$ cat src/rtl/demorgan_sweep.sv
// Registered WIDTH-bit De Morgan logic unit with an exhaustive self-check sweep.
// Optional macro DEMORGAN_FAULT_INJECT_EN adds a fault_inject input that flips bit 0 of AnorB.
//
// state | meaning
// IDLE  | accepts start / external operands
// SWEEP | captures one counter-generated operand pair per cycle
// DRAIN | last swept vector moves through the result register
// DONE  | final check lands; done pulses on the following cycle
module demorgan_sweep #(
   parameter int WIDTH = 2
) (
   input  logic             clk,
   input  logic             reset,
   input  logic             start,
   input  logic             mode,
   input  logic             in_valid,
`ifdef DEMORGAN_FAULT_INJECT_EN
   input  logic             fault_inject,
`endif
   input  logic [WIDTH-1:0] a_in,
   input  logic [WIDTH-1:0] b_in,
   output logic [WIDTH-1:0] nA,
   output logic [WIDTH-1:0] nB,
   output logic [WIDTH-1:0] nAandnB,
   output logic [WIDTH-1:0] AnandB,
   output logic [WIDTH-1:0] nAornB,
   output logic [WIDTH-1:0] AnorB,
   output logic             out_valid,
   output logic             busy,
   output logic             done,
   output logic [2*WIDTH:0] mismatch_count,
   output logic             pass
);

   localparam int CW = 2 * WIDTH;
   localparam int MW = 2 * WIDTH + 1;
   localparam logic [CW-1:0] CNT_LAST = '1;
   localparam logic [MW-1:0] MIS_MAX  = '1;

   typedef enum logic [1:0] {
      IDLE  = 2'd0,
      SWEEP = 2'd1,
      DRAIN = 2'd2,
      DONE  = 2'd3
   } state_t;

   state_t           state;
   state_t           state_nxt;
   logic [CW-1:0]    cnt;
   logic [CW-1:0]    cnt_nxt;
   logic             capture;
   logic [WIDTH-1:0] cap_a;
   logic [WIDTH-1:0] cap_b;
   logic             clear_mis;
   logic             idle_ready;

   logic             op_valid;
   logic [WIDTH-1:0] op_a;
   logic [WIDTH-1:0] op_b;

   logic [WIDTH-1:0] r_na;
   logic [WIDTH-1:0] r_nb;
   logic [WIDTH-1:0] r_nand_n;
   logic [WIDTH-1:0] r_nand;
   logic [WIDTH-1:0] r_nor_n;
   logic [WIDTH-1:0] r_nor;
   logic [WIDTH-1:0] fault_mask;
   logic             violation;

`ifdef DEMORGAN_FAULT_INJECT_EN
   always_comb begin
      fault_mask    = '0;
      fault_mask[0] = fault_inject;
   end
`else
   assign fault_mask = '0;
`endif

   // The done pulse cycle is treated as part of DONE: no new command is taken there.
   assign idle_ready = (state == IDLE) && !done;

   always_comb begin
      state_nxt = state;
      cnt_nxt   = cnt;
      capture   = 1'b0;
      cap_a     = a_in;
      cap_b     = b_in;
      clear_mis = 1'b0;
      case (state)
         IDLE: begin
            if (idle_ready && start) begin
               clear_mis = 1'b1;
               cnt_nxt   = '0;
               if (mode) begin
                  state_nxt = SWEEP;
               end
            end else if (idle_ready && in_valid) begin
               capture = 1'b1;
            end
         end
         SWEEP: begin
            capture = 1'b1;
            cap_a   = cnt[CW-1:WIDTH];
            cap_b   = cnt[WIDTH-1:0];
            cnt_nxt = cnt + CW'(1);
            if (cnt == CNT_LAST) begin
               state_nxt = DRAIN;
            end
         end
         DRAIN: begin
            state_nxt = DONE;
         end
         DONE: begin
            state_nxt = IDLE;
         end
         default: begin
            state_nxt = IDLE;
         end
      endcase
   end

   always_ff @(posedge clk) begin
      if (reset) begin
         state    <= IDLE;
         cnt      <= '0;
         op_valid <= 1'b0;
         op_a     <= '0;
         op_b     <= '0;
      end else begin
         state    <= state_nxt;
         cnt      <= cnt_nxt;
         op_valid <= capture;
         if (capture) begin
            op_a <= cap_a;
            op_b <= cap_b;
         end
      end
   end

   always_ff @(posedge clk) begin
      if (reset) begin
         r_na      <= '0;
         r_nb      <= '0;
         r_nand_n  <= '0;
         r_nand    <= '0;
         r_nor_n   <= '0;
         r_nor     <= '0;
         out_valid <= 1'b0;
      end else begin
         out_valid <= op_valid;
         if (op_valid) begin
            r_na     <= ~op_a;
            r_nb     <= ~op_b;
            r_nand_n <= ~op_a & ~op_b;
            r_nand   <= ~(op_a & op_b);
            r_nor_n  <= ~op_a | ~op_b;
            r_nor    <= ~(op_a | op_b);
         end
      end
   end

   assign nA      = r_na;
   assign nB      = r_nb;
   assign nAandnB = r_nand_n;
   assign AnandB  = r_nand;
   assign nAornB  = r_nor_n;
   assign AnorB   = r_nor ^ fault_mask;

   // Checker looks at the bus values that actually leave the block, fault included.
   assign violation = |((nAandnB ^ AnorB) | (AnandB ^ nAornB));

   always_ff @(posedge clk) begin
      if (reset) begin
         mismatch_count <= '0;
         done           <= 1'b0;
      end else begin
         done <= (state == DONE);
         if (clear_mis) begin
            mismatch_count <= '0;
         end else if (out_valid && violation && (mismatch_count != MIS_MAX)) begin
            mismatch_count <= mismatch_count + MW'(1);
         end
      end
   end

   assign busy = (state == SWEEP) || (state == DRAIN);
   assign pass = (mismatch_count == '0);

endmodule
$ cat config.mk
export PLATFORM = asap7
export DESIGN_NAME = demorgan_sweep
export DESIGN_NICKNAME = d
export VERILOG_FILES = /design/src/rtl/demorgan_sweep.sv
export SDC_FILE = /design/constraint.sdc
export NUM_CORES = 1
export LEC_CHECK = 0
export BUFFER_PORTS_ARGS = -buffer_cell BUFx2_ASAP7_75t_R
export CAP_MARGIN = 10
export CORE_ASPECT_RATIO = 1.2
export CORE_UTILIZATION = 53
export CORNER = TC
export DETAILED_ROUTE_END_ITERATION = 6
export HOLD_SLACK_MARGIN = 12.0
export PLACE_DENSITY = 0.85
export SYNTH_ARGS = -nofsm -noshare
export SYNTH_HDL_FRONTEND = slang
export SYNTH_SLANG_ARGS = --single-unit
$ cat constraint.sdc
# times in ps, capacitances in fF
create_clock -name clk -period 235 [get_ports clk]
set_clock_uncertainty 10 [all_clocks]
set_input_delay 35.25 -clock clk [delete_from_list [all_inputs] [get_ports clk]]
set_output_delay 35.25 -clock clk [all_outputs]
set_load 2 [all_outputs]
$ cat asap7_excerpts/config.mk
# From asap7/config.mk (excerpt)
# The design's config.mk overrides what is set with ?=.
export DONT_USE_CELLS          = *x1p*_ASAP7* *xp*_ASAP7*
export DONT_USE_CELLS          += SDF* ICG*
export IO_PLACER_H             ?= M4
export IO_PLACER_V             ?= M5
export PLACE_DENSITY ?= 0.60
export MIN_ROUTING_LAYER       ?= M2
export MIN_CLK_ROUTING_LAYER   ?= M4
export MAX_ROUTING_LAYER       ?= M7
$ cat asap7_excerpts/tech.lef
# From asap7/lef/asap7_tech_1x_201209.lef (excerpt)
LAYER M2
  TYPE ROUTING ;
  DIRECTION HORIZONTAL ;
  WIDTH 0.018 ;
  PITCH 0.045 0.036 ;
END M2
LAYER M3
  TYPE ROUTING ;
  DIRECTION VERTICAL ;
  PITCH 0.036 ;
  WIDTH 0.018 ;
END M3
LAYER M4
  TYPE ROUTING ;
  DIRECTION HORIZONTAL ;
  PITCH 0.048 ;
  WIDTH 0.024 ;
END M4
LAYER M5
  TYPE ROUTING ;
  DIRECTION VERTICAL ;
  PITCH 0.048 ;
  WIDTH 0.024 ;
END M5
LAYER M6
  TYPE ROUTING ;
  DIRECTION HORIZONTAL ;
  PITCH 0.064 ;
  WIDTH 0.032 ;
END M6
LAYER M7
  TYPE ROUTING ;
  DIRECTION VERTICAL ;
  PITCH 0.064 ;
  WIDTH 0.032 ;
  TYPE ROUTING ;
  DIRECTION VERTICAL ;
END M7
# From asap7/lef/asap7sc7p5t_28_R_1x_220121a.lef (excerpt)
SITE asap7sc7p5t
  CLASS CORE ;
  SIZE 0.054 BY 0.270 ;
END asap7sc7p5t
$ cat asap7_excerpts/setRC.tcl
# From asap7/setRC.tcl (excerpt)
# kohm/um and fF/um, for estimates until the routed wires are extracted.
set_layer_rc -layer M2 -resistance 4.62311E-02 -capacitance 1.84542E-01
set_layer_rc -layer M3 -resistance 3.63251E-02 -capacitance 1.53955E-01
set_layer_rc -layer M4 -resistance 2.03083E-02 -capacitance 1.89434E-01
set_layer_rc -layer M5 -resistance 1.93005E-02 -capacitance 1.71593E-01
set_layer_rc -layer M6 -resistance 1.18619E-02 -capacitance 1.76146E-01
set_layer_rc -layer M7 -resistance 1.25311E-02 -capacitance 1.47030E-01
set_wire_rc -signal -resistance 3.23151E-02 -capacitance 1.73323E-01
set_wire_rc -clock -resistance 5.13971E-02 -capacitance 1.44549E-01
$ cat asap7_excerpts/cells.lib
/* Parts of the Liberty data used for synthesis and timing (excerpt, values as in the source). It
   holds, for a selection of cell families, the type with the most total area after synthesis of the
   first run. It also covers part of the worst setup path after layout of the first run. Delay
   tables are given for some arcs of that path. Further tables are examples, with their first few
   index points only. All files have the units and conditions of the first. Everything else is left
   out. */
/* asap7/lib/NLDM/asap7sc7p5t_INVBUF_RVT_TT_nldm_220122.lib.gz */
library (asap7sc7p5t_INVBUF_RVT_TT_nldm_211120) {
  delay_model : table_lookup;
  capacitive_load_unit (1,ff);
  leakage_power_unit : "1pW";
  time_unit : "1ps";
  voltage_unit : "1V";
  nom_temperature : 25;
  nom_voltage : 0.7;
  operating_conditions (PVT_0P7V_25C) {
    process : 1;
    temperature : 25;
    voltage : 0.7;
  }
  lu_table_template (delay_template_7x7_x1) {
    variable_1 : input_net_transition;
    variable_2 : total_output_net_capacitance;
  }
  cell (BUFx3_ASAP7_75t_R) {
    area : 0.08748;
    pin (Y) {
      direction : output;
      function : "A";
      max_capacitance : 92.16;
      timing () {
        related_pin : "A";
        timing_sense : positive_unate;
        timing_type : combinational;
        cell_rise (delay_template_7x7_x1) {
          index_1 ("5, 10, 20, 40, 80, 160, 320");
          index_2 ("1.44, 2.88, 5.76, 11.52, 23.04, 46.08, 92.16");
          values ( \
            "15.3359, 17.743, 21.9643, 29.8402, 45.2127, 75.7325, 136.685", \
            "17.108, 19.5031, 23.7218, 31.6066, 46.9681, 77.5072, 138.462", \
            "20.3993, 22.7706, 26.961, 34.7612, 50.1283, 80.6707, 141.619", \
            "25.6271, 28.069, 32.3295, 40.228, 55.5787, 85.9752, 146.954", \
            "32.6833, 35.2581, 39.5581, 47.4627, 62.842, 93.3083, 154.336", \
            "41.9449, 44.8229, 49.3642, 57.2867, 72.6131, 103.187, 164.469", \
            "53.6869, 56.99, 62.0785, 70.2437, 85.4655, 115.86, 176.886" \
          );
        }
      }
    }
    pin (A) {
      direction : input;
      capacitance : 0.62959;
    }
  }
  cell (INVx1_ASAP7_75t_R) {
    area : 0.04374;
    leakage_power () {
      value : 51.1588;
    }
    pin (Y) {
      direction : output;
      function : "!A";
      max_capacitance : 46.08;
    }
    pin (A) {
      direction : input;
      capacitance : 0.619928;
    }
  }
}
/* asap7/lib/NLDM/asap7sc7p5t_OA_RVT_TT_nldm_211120.lib.gz */
library (asap7sc7p5t_OA_RVT_TT_nldm_211120) {
  cell (OA211x2_ASAP7_75t_R) {
    area : 0.11664;
    leakage_power () {
      value : 158.446;
    }
    pin (Y) {
      direction : output;
      function : "(A1 * B * C) + (A2 * B * C)";
      max_capacitance : 92.16;
    }
    pin (A1) {
      direction : input;
      capacitance : 0.488092;
    }
    pin (A2) {
      direction : input;
      capacitance : 0.516908;
    }
    pin (B) {
      direction : input;
      capacitance : 0.393812;
    }
    pin (C) {
      direction : input;
      capacitance : 0.404454;
    }
  }
}
/* asap7/lib/NLDM/asap7sc7p5t_SEQ_RVT_TT_nldm_220123.lib */
library (asap7sc7p5t_SEQ_RVT_TT_nldm_220123) {
  power_lut_template (passive_power_template_7x1) {
    variable_1 : input_transition_time;
  }
  cell (DFFHQNx1_ASAP7_75t_R) {
    area : 0.2916;
    leakage_power () {
      value : 229.737;
    }
    pin (QN) {
      direction : output;
      function : "IQN";
      max_capacitance : 46.08;
    }
    pin (CLK) {
      direction : input;
      capacitance : 0.474736;
      internal_power () {
        when : "(!D * !QN)";
        fall_power (passive_power_template_7x1) {
          index_1 ("5, 10");
          values ( \
            "0.573837, 0.570405" \
          );
        }
      }
    }
    pin (D) {
      direction : input;
      capacitance : 0.558822;
    }
    ff (IQN,IQNN) {
      clocked_on : "CLK";
      next_state : "!D";
    }
  }
}
/* asap7/lib/NLDM/asap7sc7p5t_SIMPLE_RVT_TT_nldm_211120.lib.gz */
library (asap7sc7p5t_SIMPLE_RVT_TT_nldm_211120) {
  lu_table_template (delay_template_7x7_x1) {
    variable_1 : input_net_transition;
    variable_2 : total_output_net_capacitance;
  }
  cell (NAND2x1_ASAP7_75t_R) {
    area : 0.08748;
    pin (Y) {
      direction : output;
      function : "(!A) + (!B)";
      max_capacitance : 46.08;
      timing () {
        related_pin : "B";
        timing_sense : negative_unate;
        timing_type : combinational;
        cell_rise (delay_template_7x7_x1) {
          index_1 ("5, 10, 20, 40, 80, 160, 320");
          index_2 ("0.72, 1.44, 2.88, 5.76, 11.52, 23.04, 46.08");
          values ( \
            "8.419, 11.4826, 17.3441, 28.825, 51.5979, 97.0323, 187.847", \
            "10.162, 13.1686, 19.0423, 30.5922, 53.3917, 98.8044, 189.635", \
            "13.3084, 16.7799, 22.6515, 34.1504, 57.0868, 102.469, 193.251", \
            "17.7759, 22.5123, 29.8862, 41.8162, 64.6018, 110.272, 200.694", \
            "24.1527, 30.6965, 40.686, 55.8825, 79.3889, 124.63, 215.237", \
            "33.4962, 42.2914, 56.0224, 77.1194, 108.249, 155.287, 246.146", \
            "47.5216, 58.9688, 78.0247, 106.629, 149.89, 212.137, 307.112" \
          );
        }
      }
    }
    pin (A) {
      direction : input;
      capacitance : 0.990183;
    }
    pin (B) {
      direction : input;
      capacitance : 0.990331;
    }
  }
}
# Word-level counts from Yosys, hierarchy flattened
# Index checks and enable logic that the tools add are counted.
dict set report word_totals {
  reg_bits 30
  output_inout_bits 21
}
dict set report classes {
  addsub 2
  eq_ne 8
  mux 13
  bitwise_logic 11
  reduce_logical 14
}
# op count
set ops {}
lappend ops {{two-way mux 2 bit} 5}
lappend ops {{NOT 2 bit} 4}
lappend ops {{case mux 2 bit (4 select lines)} 1}
lappend ops {{case mux 4 bit (2 select lines)} 1}
lappend ops {{OR 2 bit} 3}
lappend ops {{adder 5 x 1 -> 5 bit, second input constant} 1}
lappend ops {{logical AND 1 bit} 5}
lappend ops {{zero test 5 bit} 1}
lappend ops {{inequality test 5 bit, second input constant} 1}
lappend ops {{adder 4 x 1 -> 4 bit, second input constant} 1}
lappend ops {{bitwise AND 2 bit} 2}
lappend ops {{equality test 2 bit, second input constant} 2}
lappend ops {{equality test 4 bit, second input constant} 1}
lappend ops {{two-way mux 1 bit} 4}
lappend ops {{two-way mux 4 bit} 1}
lappend ops {{inequality test 2 bit, second input constant} 2}
lappend ops {{OR reduction 2 bit} 2}
lappend ops {{XOR 2 bit} 2}
lappend ops {{AND reduction 3 bit} 1}
lappend ops {{equality test 2 x 1 -> 1 bit, second input constant} 1}
lappend ops {{zero test 2 bit} 1}
lappend ops {{inequality test 2 x 1 -> 1 bit, second input constant} 1}
lappend ops {{case mux 1 bit (2 select lines)} 1}
lappend ops {{AND reduction 2 bit} 1}
lappend ops {{3 further kinds} 3}

# Longest topological paths before layout
# Gate-level depths: netlist of the first run.
dict set report depth {
  ltp_word 6
  ltp_mapped 6
  depth_no_buf 4
}

# Least setup slack after synthesis of the first run
# No wires, ideal clock.
dict set report synth_timing {
  kind {flip-flop to flip-flop}
  from {register state[0]}
  to {register op_b[0]}
  setup_ps 20.1
  arrival_time_ps 193.2
  slack_ps 11.7
  path_stages_with_launch 6
  n_path_buf 1
  period_less_slack_ps 223.3
  cell_sequence {DFFHQNx1 -> AND3x1 -> AND3x1 -> BUFx6f -> AO21x1 -> OA211x2}
}
dict set report synth_via {
  elab_chain_cells 6
}
# item line
set synth_lines {}
lappend synth_lines {{from (decl)} 47} ;# state_t state;
lappend synth_lines {{from (signal assigned)} 130} ;# state <= state_nxt;
lappend synth_lines {{zero test 2 bit} {80, 89}}
lappend synth_lines {{logical AND 1 bit} 80} ;# assign idle_ready = (state == IDLE) && !done;
lappend synth_lines {{logical AND 1 bit} 97} ;# end else if (idle_ready && in_valid) begin
lappend synth_lines {{two-way mux 1 bit} 97}
lappend synth_lines {{two-way mux 1 bit} 91} ;# if (idle_ready && start) begin
lappend synth_lines {{case mux 1 bit (2 select lines)} 89} ;# case (state)
lappend synth_lines {{to (signal assigned)} 135} ;# op_b <= cap_b;
lappend synth_lines {{to (decl)} 59} ;# logic [WIDTH-1:0] op_b;
# Several ways; a longest one is shown, not always the timed one.
# A chain may end at the register's enable or synchronous reset.

# Worst setup path in the final report of the first run
dict set report layout_timing {
  from {register state[1]}
  to {output port busy}
}
dict set report layout_via {
  elab_chain_cells 2
}
# item line
set layout_lines {}
lappend layout_lines {{equality test 2 x 1 -> 1 bit or equality test 2 bit (tied branches)} 186} ;# assign busy = (state == SWEEP) || (state == DRAIN);
lappend layout_lines {{logical OR 1 bit (*)} 186}
lappend layout_lines {{to (decl)} 29} ;# output logic busy,
# Mark *: on every way between the ends. The rest lies on a longest branch, timed or not.

# Use of the excerpt's cells after synthesis of the first run
# lib_cell count area_um2
set synth_cells_by_type {}
lappend synth_cells_by_type {DFFHQNx1 26 7.582}
lappend synth_cells_by_type {INVx1 23 1.006}
lappend synth_cells_by_type {OA211x2 8 0.933}
lappend synth_cells_by_type {NAND2x1 4 0.350}
lappend synth_cells_by_type {{types not in the excerpt (14)} 67 6.546}
lappend synth_cells_by_type {{all cells} 128 16.417}

# Worst setup path after layout of the first run, arc by arc
# With extracted wires. A load is pins plus wire; the timer also models wire resistance, so a delay can differ from the table's value at that load.
dict set report layout_path_start {
  kind {flip-flop to output port}
  launch_clock_arrival_ps 51.0
}
# lib_cell arc edge_in_out input_wire_delay_ps input_slew_ps load_cap_fF cell_delay_ps
set layout_path_arcs {}
lappend layout_path_arcs {DFFHQNx1 {CLK to QN} {rise to fall} 0.0 45.6 1.99 65.5}
lappend layout_path_arcs {BUFx6f {A to Y} {fall to fall} 0.1 29.5 7.81 27.5}
lappend layout_path_arcs {INVx4 {A to Y} {fall to rise} 0.6 14.7 2.85 9.5}
lappend layout_path_arcs {NAND2x2 {B to Y} {rise to fall} 0.3 10.6 1.84 9.0}
lappend layout_path_arcs {NAND2x1 {B to Y} {fall to rise} 0.2 10.1 0.71 10.1}
lappend layout_path_arcs {BUFx3 {A to Y} {rise to rise} 0.1 14.7 2.20 19.9}
dict set report layout_path_end {
  arrival_time_ps 194.0
  required_ps 189.8
  slack_ps -4.2
}

==> results of run 1 <==
[synthesized netlist by cell type (all sizes together)]
| library cell | number | area share |
|---|---|---|
| AND5 | 1 | 0.0071 |
| OR2 | 8 | 0.043 |
| OAI21 | 1 | 0.0071 |
| NAND2 | 4 | 0.021 |
| AND2 | 4 | 0.021 |
| NOR2 | 9 | 0.048 |
| AO21 | 6 | 0.032 |
| BUF | 10 | 0.053 |
| AND3 | 5 | 0.027 |
| DFFHQN | 26 | 0.46 |
| OA211 | 8 | 0.057 |
| OR3 | 7 | 0.037 |
| OA21 | 6 | 0.037 |
| AOI21 | 6 | 0.043 |
| AOI221 | 3 | 0.037 |
| AND4 | 1 | 0.0062 |
| INV | 23 | 0.061 |
[cells by family after synthesis]
family,Yosys count
buffers and inverters,33
DFF,26
and+or+nand+nor,39
AOI/OAI and AO/OA,30
[worst reg2reg max path, stage by stage (launching register included)]
cell      delay, ps
DFFHQNx1         70
AND3x1           31
AND3x1           32
BUFx6f           24
AOI21x1          12
AOI221x1         18
BUFx2            22
[how the worst max path moves through the flow]
| stage | cells after the start | from | end |
|---|---|---|---|
| after floorplan | 5 | state[0] | op_b[0] |
| after detailed placement | 5 | state[0] | op_b[0] |
| after CTS | 5 | state[1] | busy |
| after global routing | 5 | state[1] | busy |
| final | 5 | state[1] | busy |
| after global placement | 5 | state[0] | op_b[0] |
[repair_timing]
item | CTS | global route
setup endpoints to repair | 1 | 5
pin swaps | 2 | 1
setup buffers | 2 | 4
resized for setup | 8 | 1
hold buffers | 7 | 0
hold endpoints to repair | 7 | 0
[power by group through the flow]
stage	clock [mW]	combinational (mW)	sequential [mW]
finish	0.0560	0.0454	0.142
global route	0.0584	0.0477	0.143
CTS	0.0555	0.0453	0.142
detailed placement	0	0.0417	0.148
global placement	0	0.0409	0.148
floorplan	0	0.0318	0.148
[metal layers]
layer	vias to the layer above	GRT usage
M6	0	0
M5	0	0.02818
M2	615	0.1203
M3	49	0.1394
M1	495	-
M4	18	0.02041
M7	-	0
[cell type report]
type,count,share of cell area
Clock buffer,3,0.01037
Clock inverter,1,0.003455
Inverter,23,0.05045
Multi-Input combinational cell,69,0.3352
Sequential cell,26,0.3594
Tap cell,44,0.06082
Timing Repair Buffer,48,0.1804
[registers in the layout, summed over array words and instances, names as in the netlist]
name / flops
out_valid: 1
mismatch_count: 5
op_b: 2
nAandnB: 2
nA: 2
done: 1
state: 2
nB: 2
op_valid: 1
cnt: 4
AnandB: 2
op_a: 2
==> qor.csv, run 1 <==
metric;value;unit
status;complete, but fails checks;
failing checks;setup timing;
gate count after technology mapping;128;
critical path cell sequence;BUFx6f > INVx4 > NAND2x2 > NAND2x1 > BUFx3;
M3 WL post-DR;161;microns
Setup violations, final;1;
mapped cell area;16.42;sq um
xor and xnor area share after synthesis;0;
vias in the first global route;1155;
Worst Path Arrival;194;ps
Final #Nets;180;
startpoint types;register;
highest routed layer;M5;
Comb pwr share;0.187;
Hold Path Sink;mismatch_count[1];
CTS Sinks;26;
Crit Path Class;register to output port;
Die Y-Extent;8.096;microns
row cnt;22;
Clk Latency, worst-skew pair;51;ps
Max Slew Vio Count;0;
worst flop-to-flop path endpoint;op_b[1];
area fraction in compound gates after synthesis;0.2131;
share of power burned in registers;0.584;
maximum clock frequency;4180;MHz
flop2flop setup slack;5;ps
clk buf depth;2;
RSZ-0062 raised after global routing;true;
PD cells;11540;mW/mm^2
Switching Power;67.03;uW
Crit-path slowest cell;DFFHQNx1;
CTS root buf;BUFx2;
post-synth net total;137;
PortBufs;29;
kind of cell adding the most delay to the critical path;flip-flops;
post-route cell area;21.10;sq um
final hold slack;15.40;ps
min-delay src;start;
antenna-violating nets left;0;
largest family of logic cells by synthesized area;compound AO/OA/AOI/OAI gates;
slowest cell delay on critical path;65;ps
final worst slack;-4.209;ps
fin crit share;1.018;
GRT Resource Usage Total;0.06378;
Worst R2R Start;state[0];
Core Region;29.83;sq um
Clk pin slew, worst setup/hold paths;46;ps
Final Util;0.7072;
Tot Pwr;243.5;uW
total of warnings raised by yosys;1;
Crit Path Max Fanout;7;
most common cell after layout, fill and taps aside;BUFx2;
hold depth;3;
DRC viols;0;
CTS buffer count;3;
CTS tree;done;
switching share of total power;0.2753;
Detailed Routing Iterations Pass 1;3;
Avg Cell Area, Syn;0.1283;sq um
post-synthesis adder-cell area fraction;0;
Initial Utilization;0.5503;
Lkg Pwr;20.11;nW
commonest cells after routing, fill and taps aside;38 x BUFx2, 26 x DFFHQNx1, 21 x INVx1;
Finished Layout Cells;214;
via count;1177;
dpl cells;197;
crit path buf inv count;3;
initial DRC count;13;
drt via density;5.500;
Max VDD drop;7063;uV
measured slew at the worst slew-check pin;79.05;ps
die footprint;57.32;sq um
first-pass GRT wire length;482;microns
H-Tree Depth;1;
clock network power share;0.230;
internal cell power;176.4;uW
R2R cell count;6;
register area;7.582;sq um
Seq/Total Area, Yosys;0.4618;
M4 routed WL;19;microns
fillers;154;
worst hold-check path type;input port to register;
wire per inst;1.379;microns
post-synthesis simple-gate area fraction;0.2105;
placed cell areas;19.46;sq um
io pins;30;
M2 WL;98;microns
count of different cell masters after synthesis;18;
crit path time final;239.2;ps
Post-Route Setup TNS;-4.209;ps
Max-slew headroom;0.7530;
largest net degree at the start of global routing;16;
share of cells above drive strength 1;0.4824;
GRT overflow;0;
HPWL Detailed;221.6;microns
final wirelength;295;microns
final-report hold violation count;0;
MaxCap Viol Count;0;
Place WS;32.20;ps
Synth-to-Final Area Change;28.51;%
CP Data Required Time;190;ps
post-synthesis sequential element count;26;
Worst Setup End Kind;output port;
diode count;0;
Final GP Congestion;0.4939;
multi-input logic area;7.071;sq um
die width;7.080;microns
No activity file was read; power rests on OpenSTA's default activity.
==> run 2, diff against run 1 <==
--- a/config.mk
+++ b/config.mk
@@ -8,11 +8,12 @@
 export BUFFER_PORTS_ARGS = -buffer_cell BUFx2_ASAP7_75t_R
 export CAP_MARGIN = 10
 export CORE_ASPECT_RATIO = 1.2
-export CORE_UTILIZATION = 53
+export CORE_UTILIZATION = 55
 export CORNER = TC
+export CTS_BUF_LIST = BUFx8_ASAP7_75t_R
 export DETAILED_ROUTE_END_ITERATION = 6
 export HOLD_SLACK_MARGIN = 12.0
-export PLACE_DENSITY = 0.85
+export PLACE_DENSITY = 0.82
 export SYNTH_ARGS = -nofsm -noshare
 export SYNTH_HDL_FRONTEND = slang
 export SYNTH_SLANG_ARGS = --single-unit
==> constraint.sdc (replaced) <==
# times in ps, capacitances in fF
create_clock -name clk -period 310 [get_ports clk]
set_clock_uncertainty 10 [all_clocks]
set_input_delay 46.5 -clock clk [delete_from_list [all_inputs] [get_ports clk]]
set_output_delay 46.5 -clock clk [all_outputs]
set_load 2 [all_outputs]
==> run 2 against run 1 <==
The flow now finishes without violations. Total power down 17%. Setup slack better by 44 ps. Critical path type unchanged. Critical path depth down 1. Largest power group unchanged. Register-to-register slack gained 56 ps. Via count is 10% lower. Non-clock buffer count is 19 lower. First-iteration DRC count increased by 100%. Clock-buffer cell count unchanged. Final cell count is 9.8% lower. Global-route usage down 0.68 points. Sequential share of layout area grew 3.0 points.
==> qor.csv, run 2 (same netlist as run 1, synthesis figures left out) <==
metric;value;unit;change
Tot Pwr;203.2;uW;-17%
io pins;30;;unchanged
fin crit share;0.8715;;
Max Slew Vio Count;0;;unchanged
Initial Utilization;0.5892;;+0.03889
setup bufs post-CTS;0;;-2
CP Data Required Time;254;ps;+64 ps
Final GP Congestion;0.4845;;-1.9%
CTS tree;done;;
largest reg by FF count;mismatch_count;;
Clk Latency, worst-skew pair;46;ps;-5 ps
GRT overflow;0;;unchanged
Worst Setup End Kind;output port;;
CTS root buf;BUFx8;;
status;completed;;
Max VDD drop;5485;uV;-22%
vias in the first global route;1016;;-12%
Core Region;27.86;sq um;-6.6%
final wirelength;242;microns;-18%
largest registers;mismatch_count x5, cnt x4;;
die footprint;55.78;sq um;-2.7%
Final Util;0.6991;;-0.008124
most common cell after layout, fill and taps aside;BUFx2;;
Crit Path Max Fanout;7;;unchanged
max reg flops;5;;unchanged
Worst Path Arrival;214;ps;+20 ps
final hold slack;18.72;ps;+3.315 ps
PortBufs;29;;unchanged
largest net degree at the start of global routing;16;;unchanged
diode count;0;;unchanged
initial DRC count;26;;+13
row cnt;21;;-4.5%
M3 WL post-DR;122;microns;-24%
wire per inst;1.254;microns;-9.0%
Max-slew headroom;0.7602;;+0.007216
first-pass GRT wire length;420;microns;-13%
final worst slack;39.84;ps;+44.04 ps
CTS Sinks;26;;unchanged
PD cells;10430;mW/mm^2;-9.6%
measured slew at the worst slew-check pin;76.74;ps;-2.309 ps
RSZ-0062 raised after global routing;false;;
Lkg Pwr;17.18;nW;-15%
Clk pin slew, worst setup/hold paths;18;ps;-28 ps
Post-Route Setup TNS;0;ps;+4.209 ps
Setup violations, final;0;;-1
via count;1056;;-10%
worst hold-check path type;input port to register;;
Synth-to-Final Area Change;18.65;%;
commonest cells after routing, fill and taps aside;29 x BUFx2, 26 x DFFHQNx1, 23 x INVx1;;
Place WS;59.56;ps;+27.36 ps
final-report hold violation count;0;;unchanged
Detailed Routing Iterations Pass 1;3;;unchanged
startpoint types;register;;
Die Y-Extent;7.984;microns;-1.4%
maximum clock frequency;3701;MHz;
Final #Nets;161;;-11%
multi-input logic area;6.955;sq um;-1.6%
die width;6.987;microns;-1.3%
clk buf depth;2;;unchanged
M4 routed WL;13;microns;-32%
H-Tree Depth;1;;unchanged
crit path time final;270.2;ps;
register area;7.582;sq um;unchanged
share of cells above drive strength 1;0.3907;;-0.09162
antenna-violating nets left;0;;unchanged
cts-stage hold buffer count;0;;-7
fillers;158;;+2.6%
GRT Resource Usage Total;0.05701;;-0.006766
DRC viols;0;;unchanged
HPWL Detailed;195.7;microns;-12%
drt via density;5.472;;-0.52%
M2 WL;89;microns;-9.2%
Crit Path Class;register to output port;;
CTS resizes;0;;-8
MaxCap Viol Count;0;;unchanged
CTS buffer count;3;;unchanged
==> run 2: worst paths after layout <==
path | startpoint | to | slack (ps) | cells after the start
worst min register to register | mismatch_count[0] | mismatch_count[0] | 48 | 1
worst max-delay path | state[0] | busy | 40 | 4
worst max register to register | state[1] | op_b[0] | 61 | 4
worst min-delay path | reset | state[1] | 19 | 2
==> run 2: where the power goes <==
group	switching [mW]	total [mW]	internal, mW	leakage [nW]
Sequential	0.00359	0.110	0.106	5.78
Clock	0.0304	0.0648	0.0344	0.793
Combinational	0.0148	0.0287	0.0139	10.6
Total	0.0488	0.203	0.154	17.2
==> run 2: through the flow <==
| step | cell area (sq um) | instances |
|---|---|---|
| floorplan | 16.42 | 128 |
| global placement | 18.88 | 189 |
| detailed placement | 18.88 | 189 |
| CTS | 19.48 | 193 |
| global route | 19.48 | 193 |
| finish | 19.48 | 193 |
==> run 2: final cells by class <==
cell class,instances,share of cell area
timing repair buffer,29,0.1085
sequential,26,0.3892
tap,42,0.06287
multi-input combinational,69,0.3570
inverter,23,0.05165
clock inverter,1,0.003743
clock buffer,3,0.02695
==> run 2: metal layers <==
metal / track usage / share of wire / up-vias
M7: 0 / 0 / -
M2: 0.1165 / 0.37 / 518
M4: 0.01702 / 0.054 / 21
M5: 0.03348 / 0.070 / 0
M6: 0 / 0 / 0
M1: - / - / 457
M3: 0.1124 / 0.50 / 60
==> run 2: worst max-delay path, cell delays in order, from the launching register on <==
cell	delay, ps
DFFHQNx1	73
INVx1	28
NAND2x1	23
NAND2x1	19
BUFx2	23
